`config.mk`:
```
export PLATFORM = asap7
export DESIGN_NAME = neuron_acc_7b_flat
export DESIGN_NICKNAME = d
export VERILOG_FILES = /design/src/rtl/bmlp_pkg.sv /design/src/rtl/neuron_acc_7b_if.sv /design/src/rtl/adder_7b.sv /design/src/rtl/neuron_acc_7b.sv /design/src/flat_wrapper.sv
export SDC_FILE = /design/constraint.sdc
export NUM_CORES = 1
export LEC_CHECK = 0
export ABC_AREA = 1
export BUFFER_PORTS_ARGS = -buffer_cell BUFx2_ASAP7_75t_R
export CORE_AREA = 1.5 1.5 7.8 7.4
export CORNER = TC
export CTS_BUF_LIST = BUFx16f_ASAP7_75t_R
export DETAILED_ROUTE_END_ITERATION = 10
export DIE_AREA = 0 0 9.3 8.9
export GPL_TIMING_DRIVEN = 1
export HOLD_SLACK_MARGIN = 5.0
export PLACE_DENSITY = 0.79
export SYNTH_ARGS = -nofsm -noshare
export SYNTH_HDL_FRONTEND = slang
export SYNTH_SLANG_ARGS = --single-unit
```
`constraint.sdc`:
```
# times in ps, capacitances in fF
create_clock -name clk -period 370 [get_ports clk]
set_input_delay 18.5 -clock clk [delete_from_list [all_inputs] [get_ports clk]]
set_output_delay 18.5 -clock clk [all_outputs]
set_load 1 [all_outputs]
```
`src/rtl/bmlp_pkg.sv`:
```
// Shared types and constants for the binary-MLP neuron datapath.
package bmlp_pkg;

    // Signed 7-bit accumulator / partial-sum value.
    typedef logic signed [6:0] acc7_t;

    // Clamp limits applied when an accumulate step overflows.
    localparam acc7_t ACC_MAX = 7'sd63;
    localparam acc7_t ACC_MIN = -7'sd64;

    // Per-neuron run state.
    typedef enum logic [1:0] {
        IDLE,
        ACCUM,
        DONE
    } neuron_state_t;

endpackage

```
`src/rtl/neuron_acc_7b_if.sv`:
```
// Partial-sum input stream and result output stream of one neuron stage.
interface neuron_acc_7b_if;
    import bmlp_pkg::*;

    logic  in_valid;
    logic  in_ready;
    acc7_t in_data;
    logic  out_valid;
    logic  out_ready;
    acc7_t out_acc;
    logic  out_bit;
    logic  out_sat;

    // Producer of partial sums and consumer of results.
    modport master (
        output in_valid, in_data, out_ready,
        input  in_ready, out_valid, out_acc, out_bit, out_sat
    );

    // The accumulate stage itself.
    modport slave (
        input  in_valid, in_data, out_ready,
        output in_ready, out_valid, out_acc, out_bit, out_sat
    );

endinterface

```
`src/rtl/adder_7b.sv`:
```
// 7-bit two's-complement adder with carry-in and signed-overflow flag.
module adder_7b (
    input  logic [6:0] a,
    input  logic [6:0] b,
    input  logic       cin,
    output logic [6:0] s,
    output logic       overflow
);

    assign s = a + b + {6'b0, cin};

    // Overflow: both operands share a sign that the result does not.
    assign overflow = (a[6] == b[6]) && (s[6] != a[6]);

endmodule

```
`src/rtl/neuron_acc_7b.sv`:
```
// Accumulate-and-activate stage: bias + N_TERMS partial sums, clamped on
// overflow, result presented with its sign activation bit.
module neuron_acc_7b
    import bmlp_pkg::*;
#(
    parameter int N_TERMS = 8
) (
    input  logic           clk,
    input  logic           rst_n,
    input  logic           start,
    input  acc7_t          bias,
    output logic           busy,
    neuron_acc_7b_if.slave bus
);

    localparam int               CNT_W    = $clog2(N_TERMS + 1);
    localparam logic [CNT_W-1:0] CNT_LAST = CNT_W'(N_TERMS - 1);

    neuron_state_t    state;
    acc7_t            acc;
    logic [CNT_W-1:0] cnt;
    logic             sat;

    logic [6:0] sum;
    logic       ovf;
    acc7_t      acc_next;
    logic       done;

    adder_7b u_adder (
        .a        (acc),
        .b        (bus.in_data),
        .cin      (1'b0),
        .s        (sum),
        .overflow (ovf)
    );

    // Clamp toward the operands' common sign when the add overflows.
    always_comb begin
        // NOTE: default assignment first so no path leaves acc_next unassigned (no latch).
        acc_next = acc7_t'(sum);
        if (ovf) begin
            acc_next = acc[6] ? ACC_MIN : ACC_MAX;
        end
    end

    // Run FSM with accumulator, beat counter and sticky saturation flag.
    always_ff @(posedge clk or negedge rst_n) begin
        if (!rst_n) begin
            // NOTE: non-blocking assignments for all state so every register samples pre-edge values.
            state <= IDLE;
            acc   <= '0;
            cnt   <= '0;
            sat   <= 1'b0;
        end else begin
            case (state)
                IDLE: begin
                    if (start) begin
                        acc   <= bias;
                        cnt   <= '0;
                        sat   <= 1'b0;
                        state <= ACCUM;
                    end
                end
                ACCUM: begin
                    if (bus.in_valid) begin
                        acc <= acc_next;
                        cnt <= cnt + CNT_W'(1);
                        if (ovf) begin
                            sat <= 1'b1;
                        end
                        if (cnt == CNT_LAST) begin
                            state <= DONE;
                        end
                    end
                end
                DONE: begin
                    if (bus.out_ready) begin
                        if (start) begin
                            acc   <= bias;
                            cnt   <= '0;
                            sat   <= 1'b0;
                            state <= ACCUM;
                        end else begin
                            state <= IDLE;
                        end
                    end
                end
                default: state <= IDLE;
            endcase
        end
    end

    // Outputs decode from registered state only; result fields zero unless valid.
    assign done          = (state == DONE);
    assign bus.in_ready  = (state == ACCUM);
    assign bus.out_valid = done;
    assign busy          = (state != IDLE);
    assign bus.out_acc   = done ? acc : '0;
    assign bus.out_bit   = done & ~acc[6];
    assign bus.out_sat   = done & sat;

endmodule

```
`src/flat_wrapper.sv`:
```
// flat-port wrapper written by rule: the top's interface ports become plain ports
module neuron_acc_7b_flat import bmlp_pkg::*;
#(
    parameter int N_TERMS = 8
)
  (clk, rst_n, start, bias, busy, bus_in_valid, bus_in_data, bus_out_ready, bus_in_ready, bus_out_valid, bus_out_acc, bus_out_bit, bus_out_sat);
  neuron_acc_7b_if bus_i ();
  input  logic clk;
  input  logic rst_n;
  input  logic start;
  input  acc7_t bias;
  output logic busy;
  input wire logic [$bits(bus_i.in_valid)-1:0] bus_in_valid;
  input wire logic [$bits(bus_i.in_data)-1:0] bus_in_data;
  input wire logic [$bits(bus_i.out_ready)-1:0] bus_out_ready;
  output wire logic [$bits(bus_i.in_ready)-1:0] bus_in_ready;
  output wire logic [$bits(bus_i.out_valid)-1:0] bus_out_valid;
  output wire logic [$bits(bus_i.out_acc)-1:0] bus_out_acc;
  output wire logic [$bits(bus_i.out_bit)-1:0] bus_out_bit;
  output wire logic [$bits(bus_i.out_sat)-1:0] bus_out_sat;
  assign bus_i.in_valid = bus_in_valid;
  assign bus_i.in_data = bus_in_data;
  assign bus_i.out_ready = bus_out_ready;
  assign bus_in_ready = bus_i.in_ready;
  assign bus_out_valid = bus_i.out_valid;
  assign bus_out_acc = bus_i.out_acc;
  assign bus_out_bit = bus_i.out_bit;
  assign bus_out_sat = bus_i.out_sat;
  neuron_acc_7b #(.N_TERMS(N_TERMS)) u_core (.clk(clk), .rst_n(rst_n), .start(start), .bias(bias), .busy(busy), .bus(bus_i));
endmodule
```
* After elaboration in Yosys (flattened, before gate mapping)
Index checks and enable logic that the tools add are counted.
Word-level totals: logic and storage cells 48, input port bits 19, output and inout bits 12, flip-flop bits (word level) 14
Operators by class: bitwise operators 3, $add $sub $neg 2, eq/ne operators 10, reduce and logical (&&, ||, !) cells 7, mux-type cells 22
Operator list (count):
- two-way mux 7 bit | 6
- one-hot mux 7 bit (3 select lines) | 1
- two-way mux 4 bit | 3
- one-hot mux 4 bit (3 select lines) | 1
- two-way mux 2 bit | 4
- AND reduction 4 bit | 2
- adder 7 bit | 1
- inequality test 2 bit (second input constant) | 3
- one-hot mux 2 bit (3 select lines) | 1
- two-way mux 1 bit | 5
- adder 4 x 1 -> 4 bit (second input constant) | 1
- == test 4 x 3 -> 1 bit (second input constant) | 1
- inequality test 2 x 1 -> 1 bit (second input constant) | 2
- one-hot mux 1 bit (3 select lines) | 1
- AND reduction 3 bit | 1
- nonzero test 3 bit | 1
- bitwise AND 1 bit | 2
- == test 2 x 1 -> 1 bit (second input constant) | 1
- == test 2 bit (second input constant) | 1
- logical NOT 2 bit | 1
- nonzero test 2 bit | 1
- == test 1 bit | 1
- logical AND 1 bit | 1
- inequality test 1 bit | 1
- inverter 1 bit | 1

* Logic depth before layout (Yosys ltp)
Gate-level depths: netlist (run 1).
depth after elaboration 6, depth in mapped cells 11, depth with buffers taken out 11

* By module
A second synthesis (run 1) with hierarchy kept.
Unflattened totals: cell total of the unflattened synthesis 176, area total of the unflattened synthesis 23.153 µm²
Modules (own cells, without submodules):
- neuron_acc_7b | instances 1, seq. area each 5.307 µm², cells each 127, area each 17.263 µm²
- adder_7b | instances 1, seq. area each 0.000 µm², cells each 49, area each 5.890 µm²

* Least setup slack after synthesis (run 1)
Ideal clock, no wire load.
path kind register to register, start point register u_core.acc[0], end point register u_core.acc[5], required time 345.6 ps, buffers on the path 0, library setup time 24.4 ps, data arrival time 283.8 ps, period minus slack after synthesis 308.2 ps, path slack 61.8 ps, cell stages (with the launch flop) 12, path through DFFASRHQNx1 INVx1 AND2x2 FAx1 INVx1 OAI21x1 NOR2x1 NOR2x1 FAx1 XNOR2x2 AOI21x1 OAI21x1
Between the ends: word-level cells in the longest chain between the ends 6
RTL lines:
- start, declared | RTL line neuron_acc_7b.sv:20 | acc7_t acc;
- start signal, assigned | RTL line neuron_acc_7b.sv:58 | acc <= bias;
- start signal, assigned | RTL line neuron_acc_7b.sv:66 | acc <= acc_next;
- start signal, assigned | RTL line neuron_acc_7b.sv:79 | acc <= bias;
- adder 7 bit (*) | RTL line adder_7b.sv:10 | assign s = a + b + {6'b0, cin};
- inequality test 1 bit | RTL line adder_7b.sv:13 | assign overflow = (a[6] == b[6]) && (s[6] != a[6]);
- logical AND 1 bit | RTL line adder_7b.sv:13
- two-way mux 7 bit (*) | RTL line neuron_acc_7b.sv:41 | if (ovf) begin
- two-way mux 7 bit (*) | RTL line neuron_acc_7b.sv:65 | if (bus.in_valid) begin
- one-hot mux 7 bit (3 select lines) (*) | RTL line neuron_acc_7b.sv:55 | case (state)
Mark *: on every way between the ends. The rest lies on a longest branch, timed or not. The select of a mux whose other input is x is not followed. A chain may end at the register's enable or synchronous reset.

* Final worst setup path (run 1)
start point register u_core.acc[0], end point register u_core.acc[6]
Same word-level chain as after synthesis.

==> flow_summary.ini, run 1 <==
[setup_path]
crit_type = reg2reg
rr_worst_depth = 11
r2r-end = u_core.acc[6]$_DFFE_PN0P_
ff2ff_setup_slack_ps = 48
cp_max_fo = 5
crit_start = u_core.acc[0]$_DFFE_PN0P_
critPathRequiredTime_ps = 385
r2r-start = u_core.acc[0]$_DFFE_PN0P_
setup.worst_path.start_class = flip-flop
critPathCaptureType = flip-flop
cp.arrival_ps = 336

[global_route]
grt_max_degree = 15
grt_pass1_wl_um = 664
track_usage = 0.06191
grt_overflow = 0
grt_pass1_vias = 1486

[yosys]
synthCells = 159
yosys-top-cells-area = DFFASRHQNx1, OAI21x1, NAND2x1, AOI21x1, NOR2x1
yosys.cell_count.top_type = NAND2x1
async_reset_ff_frac = 1.000
synth_area_leader_cell = DFFASRHQNx1
ys_types = 25
ys_seq_area_frac = 0.2802
synth_flop_cell = DFFASRHQNx1
syn-mean-instance-area_um2 = 0.1191
synth.cell_area_um2 = 18.94
ys_top_cells_by_count = NAND2x1, INVx1, OAI21x1
synth_top_area_share = 0.2802
synth_seq_cells = 14
yosys_warnings = 1

[sta]
max-slew-margin-rel = 0.7035
rsz0062_at_grt = no
finClkSkew_ps = 1.099
finalSetupViolCount = 0
clock.fmax_mhz = 3110
period_share = 0.8689
worst_pin_slew_ps = 94.89
hold_viol_final = 0
period_minus_slack_ps = 321.5
tns_ps = 0
finalMaxSlewViolations = 0

[final_layout]
stdcell_area_um2 = 24.00
area_growth_pct = 26.72
utilization = 0.6757
layout.nets = 230
diodes = 0
fillers = 201
post_route_cells_drive_above_1_share = 0.2850

[power]
p_leak_nw = 16.82
p_total_mw = 0.4323
powerDensity_nw_per_um2 = 18010
ir_drop_mv = 6.070

[clocking]
cts_max_level = 1
clock-sinks = 14
clkTransAtPathRegs_ps = 9
clock-root-buffer = BUFx16f
cts_setup_buffers = 0
numCtsBuffers = 3
postCtsHoldBufs = 1
cts_resized = 0
cts_buffer_depth = 2
clk_latency_ps = 35
cts_tree = built

[die]
die_h_um = 8.900
initial_core_util = 0.5332
fp-row-count = 21
core_area_um2 = 35.52
die_w_um = 9.300
io_pins = 31
dieArea_um2 = 82.77

[route]
via_per_inst = 5.859
route.detailed.drc = 0
drtIter0Drc = 8
ant_nets = 0
vias = 1459
drt-pass1-iter-count = 2
finalWirelength_um = 393
wl_per_cell_um = 1.578

[placement]
dp_hpwl_um = 328.6
port-buffer-count = 30
placed_area_um2 = 22.96
place_congestion = 0.5136

[hold_path]
hold_path_class = in2async

[flow_run]
maxCapViolations = 0

[outcome]
outcome = completed
-- critical path, cell delays in order, from the launching register on --
cell and delay [ps]:
DFFASRHQNx1 60, INVx1 19, AND2x2 25, FAx1 36, INVx1 21, OAI21x1 15
NOR2x1 20, OAI21x1 26, NAND2x1 32, AOI21x1 22, OAI21x1 14, OAI21x1 10
-- per-stage QoR --
step | hold slack [ps] | instances | worst slack [ps]
2_1_floorplan | -2.663 | 172 | 61.84
3_3_place_gp | 26.86 | 245 | 52.91
3_5_place_dp | 27.62 | 245 | 44.22
4_1_cts | 6.404 | 249 | 48.19
5_1_grt | 7.983 | 249 | 30.82
6_report | 5.050 | 249 | 48.49
-- power by group --
group	internal (mW)	leakage, nW	switching (mW)	total (mW)
clock	0.0560	1.53	0.0185	0.0745
combinational	0.103	13.0	0.165	0.269
sequential	0.0698	2.32	0.0192	0.0890
-- final cells by class --
class                      count  area [um2]  share of cell area
tie                           14      0.6124             0.02552
multi-input combinational    114       12.01              0.5006
inverter                      28       1.356             0.05650
clock buffer                   3      0.9623             0.04010
sequential                    14       5.307              0.2211
timing repair buffer          34       2.522              0.1051
tap                           42       1.225             0.05103
-- logic make-up (layout without fill, tap and decap cells) --
family          Yosys count  after routing  synth area share
compound gates           42             42            0.2533
xor+xnor                  7              7           0.05928
fa+ha+maj                 2              2           0.02156
buf+inv                  30             65           0.08314
flops                    14             14            0.2802
other cells               1             14          0.002309
simple gates             63             63            0.3002
-- sequential cells by signal, indices dropped and copies added (netlist names) --
name / cells
u_core.cnt: 4
u_core.sat: 1
u_core.acc: 7
u_core.state: 2
-- worst max path at each step --
| stage | end | slack, ps | depth (start not counted) |
|---|---|---|---|
| floorplan | u_core.acc[5]$_DFFE_PN0P_ | 62 | 11 |
| global placement | u_core.acc[6]$_DFFE_PN0P_ | 53 | 11 |
| detailed placement | u_core.acc[6]$_DFFE_PN0P_ | 44 | 11 |
| CTS | u_core.acc[6]$_DFFE_PN0P_ | 48 | 11 |
| global route | u_core.acc[6]$_DFFE_PN0P_ | 31 | 11 |
| finish | u_core.acc[6]$_DFFE_PN0P_ | 48 | 11 |
-- cells in the final DEF, fill, tap and decap left out, drive strengths merged --
cell / netlist / routed
XOR2: 5 / 5
AO21: 2 / 2
NOR2: 20 / 20
INV: 28 / 28
AND2: 4 / 4
AND3: 10 / 10
DFFASRHQN: 14 / 14
NAND2: 27 / 27
AO32: 1 / 1
BUF: 2 / 37
OR2: 1 / 1
FA: 2 / 2
OAI21: 20 / 20
AO22: 1 / 1
TIEHI: 1 / 14
OA21: 4 / 4
AOI21: 14 / 14
OR3: 1 / 1
XNOR2: 2 / 2
-- per-layer routing --
| metal | global-route usage | wire length, um |
|---|---|---|
| M7 | 0 | 0 |
| M4 | 0.02250 | 38 |
| M3 | 0.1339 | 196 |
| M5 | 0.01913 | 17 |
| M2 | 0.1241 | 140 |
| M6 | 0 | 0 |
Note: power is estimated with default switching activity, not from simulation.
==> run 2, diff against run 1 <==
- CORE_AREA: 1.5 1.5 7.8 7.4 -> 1 1 7.3 6.9
- DIE_AREA: 0 0 9.3 8.9 -> 0 0 8.3 7.9
- GPL_TIMING_DRIVEN: 1 -> 0
==> flow_summary.ini, run 2 (synthesis gave the netlist of run 1 again) <==
[clocking]
cts_buffer_depth = 2
clock-sinks = 14
clkTransAtPathRegs_ps = 9
clock-root-buffer = BUFx16f
clk_latency_ps = 35
cts_resized = 0
cts_tree = built
cts_setup_buffers = 0
cts_max_level = 1
numCtsBuffers = 3

[setup_path]
crit_slowest_cell = DFFASRHQNx1
cp.arrival_ps = 349
rr_worst_depth = 11
crit_type = reg2reg
setup.worst_path.start_class = flip-flop
critPathRequiredTime_ps = 386
cp_max_fo = 5
cp_common_cell = OAI21x1
crit_path_cell_trace = INVx1 -> AND2x2 -> FAx1 -> INVx1 -> OAI21x1 -> NOR2x1 -> OAI21x1 -> NAND2x1 -> AOI21x1 -> OAI21x1 -> OAI21x1
path_buf_inv = 2
ff2ff_setup_slack_ps = 37
max_stage_delay_ps = 62
r2r-start = u_core.acc[0]$_DFFE_PN0P_
r2r-end = u_core.acc[6]$_DFFE_PN0P_
critPathCaptureType = flip-flop
crit_start = u_core.acc[0]$_DFFE_PN0P_
cp_top_family = compound AO/OA/AOI/OAI gates

[final_layout]
area_growth_pct = 26.79
diodes = 0
largest_reg_flops = 7
layout.nets = 229
layout_common_cells = BUFx2, NAND2x1, INVx1
final_common_cell = BUFx2
top_register = u_core.acc
utilization = 0.6761
post_route_cells_drive_above_1_share = 0.2850
fillers = 193
seqCellArea_um2 = 5.307
multi_input_area_um2 = 12.01
reg.largest.list = u_core.acc (7), u_core.cnt (4), u_core.state (2)

[die]
initial_core_util = 0.5332
die_h_um = 7.900
dieArea_um2 = 65.57
io_pins = 31
core_area_um2 = 35.52
die_w_um = 8.300
fp-row-count = 21

[sta]
finalMaxSlewViolations = 0
period_share = 0.9009
max-slew-margin-rel = 0.7317
worst_pin_slew_ps = 85.87
period_minus_slack_ps = 333.3
finClkSkew_ps = 1.455
finalSetupViolCount = 0
hold_viol_final = 0
clock.fmax_mhz = 3000
tns_ps = 0
rsz0062_at_grt = no

[placement]
port-buffer-count = 30
place_congestion = 0.4872
dp_hpwl_um = 317.4

[global_route]
grt_pass1_vias = 1452
grt_max_degree = 15
use_m3 = 0.1788
grt_overflow = 0
grt_pass1_wl_um = 643
m2_usage = 0.1571
busiest_layer = M3
m4_usage = 0.03387
track_usage = 0.07914

[route]
wl_per_cell_um = 1.566
ant_nets = 0
route.detailed.drc = 0
via_per_inst = 5.876
finalWirelength_um = 390
vias = 1463
drtIter0Drc = 8
drt-pass1-iter-count = 2

[hold_path]
hold_path_class = in2async

[power]
seq_power_share = 0.205
p_leak_nw = 16.83
powerDensity_nw_per_um2 = 18130
ir_drop_mv = 7.127
p_clk_frac = 0.176
switching_power_mw = 0.2064
comb_power_share = 0.619
p_sw_frac = 0.4741
p_int_mw = 0.2289
p_total_mw = 0.4353

[outcome]
outcome = completed

[flow_run]
maxCapViolations = 0
-- run 2: worst reg2reg max path, delay by kind of cell, from the launching register on --
family,cells,stage delay [ps]
buffers and inverters,2,43
flip-flops,1,62
AO/OA/AOI/OAI,5,88
adder cells (fa/ha/maj),1,38
AND/OR/NAND/NOR,3,82
-- run 2: final cells by class --
| type | count | share of cell area |
|---|---|---|
| Buffer | 2 | 0.009107 |
| Clock buffer | 3 | 0.04007 |
| Clock inverter | 1 | 0.002429 |
| Inverter | 28 | 0.05647 |
| Multi-Input combinational cell | 114 | 0.5003 |
| Sequential cell | 14 | 0.2210 |
| Tap cell | 42 | 0.05100 |
| Tie cell | 14 | 0.02550 |
| Timing Repair Buffer | 31 | 0.09411 |
-- run 2: layer usage --
| metal | routed length, um | up-vias |
|---|---|---|
| M7 | 0 | - |
| M6 | 0 | 0 |
| M5 | 11 | 0 |
| M4 | 39 | 17 |
| M3 | 206 | 80 |
| M2 | 132 | 787 |
| M1 | - | 579 |
-- run 2: power groups by stage --
stage | registers [mW] | logic [mW] | clock network, mW
2_1_floorplan | 0.0879 | 0.236 | 0
3_3_place_gp | 0.0894 | 0.261 | 0
3_5_place_dp | 0.0902 | 0.268 | 0
4_1_cts | 0.0896 | 0.270 | 0.0770
5_1_grt | 0.0910 | 0.282 | 0.0783
6_report | 0.0894 | 0.269 | 0.0766
-- run 2: worst max-delay path by stage --
stage,cells after the start,to,slack [ps]
2_1_floorplan,11,u_core.acc[5]$_DFFE_PN0P_,62
3_3_place_gp,11,u_core.acc[6]$_DFFE_PN0P_,46
3_5_place_dp,11,u_core.acc[6]$_DFFE_PN0P_,35
4_1_cts,11,u_core.acc[6]$_DFFE_PN0P_,35
5_1_grt,11,u_core.acc[6]$_DFFE_PN0P_,23
6_report,11,u_core.acc[6]$_DFFE_PN0P_,37
-- run 2: what timing repair did --
item | 4_1_cts | 5_1_grt
hold endpoints to repair | 14 | 0
endpoints found under the setup margin | 0 | 0
hold buffers | 1 | 0
-- run 2: metrics by stage --
step,setup slack (ps),cell area [um2],hold slack (ps),std cells
detailed placement,34.61,22.92,27.21,244
global placement,45.65,22.92,27.02,244
global route,23.21,24.01,6.494,249
finish,36.68,24.01,5.744,249
CTS,35.44,24.01,6.031,249
floorplan,61.84,19.51,-2.663,172
==> run 3, diff against run 2 <==
- ABC_AREA: 1 -> 0
- CORE_AREA: 1 1 7.3 6.9 -> 1 1 7 6.6
- DIE_AREA: 0 0 8.3 7.9 -> 0 0 8 7.6
- PLACE_DENSITY: 0.79 -> 0.78
==> flow_summary.ini, run 3 <==
[setup_path]
crit_type = reg2reg
crit_start = u_core.acc[0]$_DFFE_PN0P_
critPathRequiredTime_ps = 385
cp.arrival_ps = 380
path_buf_inv = 1
setup.worst_path.start_class = flip-flop
cp_max_fo = 3
crit_path_cell_trace = INVx1 -> AND2x2 -> FAx1 -> MAJx2 -> MAJx2 -> FAx1 -> XNOR2x2 -> XNOR2x2 -> OR3x1 -> AOI221x1
critPathCaptureType = flip-flop
r2r-start = u_core.acc[0]$_DFFE_PN0P_
max_stage_delay_ps = 64
cp_top_family = adder cells
crit_slowest_cell = DFFASRHQNx1

[clocking]
cts_max_level = 1
clkTransAtPathRegs_ps = 9
clock-sinks = 14
numCtsBuffers = 3
clock-root-buffer = BUFx16f
clk_latency_ps = 36
cts_tree = built
cts_buffer_depth = 2

[final_layout]
layout.nets = 201
top_register = u_core.acc
layout_common_cells = BUFx2, INVx1, AND3x1, DFFASRHQNx1, TIEHIx1
utilization = 0.6786
post_route_cells_drive_above_1_share = 0.4134
area_growth_pct = 32.01
diodes = 0
largest_reg_flops = 7
stdcell_area_um2 = 21.77
reg.largest.list = u_core.acc (7), u_core.cnt (4), u_core.state (2)
final_common_cell = BUFx2

[sta]
worst_slack_ps = 5.452
hold_viol_final = 0
period_minus_slack_ps = 364.5
clock.fmax_mhz = 2743
finClkSkew_ps = 1.397
worst_pin_slew_ps = 67.50
whs_ps = 4.136
rsz0062_at_grt = yes
max-slew-margin-rel = 0.7891
finalSetupViolCount = 0
period_share = 0.9853
finalMaxSlewViolations = 0

[yosys]
synthCells = 128
yosys-top-cells-area = DFFASRHQNx1, AND3x1, XNOR2x2, INVx1, AOI221x1
ys_top_cells_by_count = INVx1, AND3x1, DFFASRHQNx1
ys_seq_area_frac = 0.3218
async_reset_ff_frac = 1.000
synth_top_area_share = 0.3218
synth_flop_cell = DFFASRHQNx1
ys_types = 31
yosys.cell_count.top_type = INVx1
synth_area_leader_cell = DFFASRHQNx1
syn-mean-instance-area_um2 = 0.1288
yosys_warnings = 1
synth.cell_area_um2 = 16.49
synth_seq_cells = 14

[die]
die_w_um = 8
dieArea_um2 = 60.80
initial_core_util = 0.5141
core_area_um2 = 32.08
fp-row-count = 20
die_h_um = 7.600
io_pins = 31

[power]
p_leak_nw = 15.50
switching_power_mw = 0.1376
p_int_mw = 0.2296
p_total_mw = 0.3672
powerDensity_nw_per_um2 = 16870
comb_power_share = 0.519
seq_power_share = 0.270
p_sw_frac = 0.3747
p_clk_frac = 0.211
ir_drop_mv = 4.121

[global_route]
grt_pass1_wl_um = 527
grt_pass1_vias = 1241
track_usage = 0.06781
grt_overflow = 0
grt_max_degree = 15

[outcome]
outcome = completed

[placement]
place_congestion = 0.5000
port-buffer-count = 30
placed_area_um2 = 20.41
pre_cts_slack_ps = -19.93
dp_hpwl_um = 260.8

[route]
wl_per_cell_um = 1.516
via_per_inst = 6.009
vias = 1316
ant_nets = 0
drtIter0Drc = 36
finalWirelength_um = 332
drt-pass1-iter-count = 2
route.detailed.drc = 0

[hold_path]
hold_path_class = in2async

[flow_run]
maxCapViolations = 0
==> run 3: per-layer routing <==
metal / wire length [um] / vias up / GRT usage
M7: 0 / - / 0
M6: 0 / 0 / 0
M5: 12 / 0 / 0.02575
M4: 28 / 15 / 0.01732
M3: 155 / 71 / 0.1323
M2: 136 / 720 / 0.1572
M1: - / 510 / -
==> run 3: worst register-to-register path, stage by stage, from the launching register on <==
cell and delay, ps:
DFFASRHQNx1 64, INVx1 18, AND2x2 23, FAx1 26, MAJx2 40, MAJx2 31, FAx1 25, XNOR2x2 44
XNOR2x2 27, OR3x1 30, AOI221x1 16
==> run 3: metrics by stage <==
step	TNS (ps)	instances
2_1_floorplan	0	141
3_3_place_gp	-13.07	211
3_5_place_dp	-19.93	211
4_1_cts	0	218
5_1_grt	-2.112	219
6_report	0	219
==> run 3: cell families (layout without fill, tap and decap cells) <==
family | Yosys count | count (layout) | synth area share
AO/OA/AOI/OAI | 28 | 28 | 0.2184
flip-flops | 14 | 14 | 0.3218
other | 1 | 14 | 0.002653
XOR/XNOR | 7 | 7 | 0.06808
adder cells (fa/ha/maj) | 6 | 6 | 0.05659
buffers and inverters | 29 | 67 | 0.08930
AND/OR/NAND/NOR | 43 | 43 | 0.2431
==> run 3: final cells by class <==
class | count | area [um2]
multi-input cells | 84 | 9.667
plain buffers | 4 | 0.3062
tie cells | 14 | 0.6124
fillers | 174 | 10.31
well taps | 40 | 1.166
clock buffers | 3 | 0.9623
flip-flops and latches | 14 | 5.307
repair buffers | 34 | 2.522
inverters | 25 | 1.166
clock inverters | 1 | 0.05832
==> run 3: what timing repair did <==
item | CTS | global route
setup buffers | 2 | 1
setup endpoints to repair | 1 | 1
hold endpoints to repair | 14 | 0
hold buffers | 1 | 0
pin swaps | 2 | 1
gates resized for setup | 0 | 0
==> run 3: final timing paths <==
| kind | end | slack [ps] | cells past startpoint |
|---|---|---|---|
| max in group asynchronous | u_core.cnt[3]$_DFFE_PN0P_ | 350 | 2 |
| min reg2reg | u_core.sat$_DFFE_PN0P_ | 60 | 1 |
| max | u_core.acc[5]$_DFFE_PN0P_ | 5 | 10 |
| min in group clk | u_core.state[1]$_DFFE_PN0P_ | 13 | 3 |
| max reg2reg | u_core.acc[5]$_DFFE_PN0P_ | 5 | 10 |
| min | u_core.acc[1]$_DFFE_PN0P_ | 4 | 2 |
==> run 3: power by group through the flow <==
stage,clock [mW],combinational (mW),sequential [mW]
global route,0.0793,0.198,0.101
global placement,0,0.180,0.0987
CTS,0.0777,0.188,0.0993
detailed placement,0,0.182,0.0999
finish,0.0773,0.191,0.0991
floorplan,0,0.161,0.0965
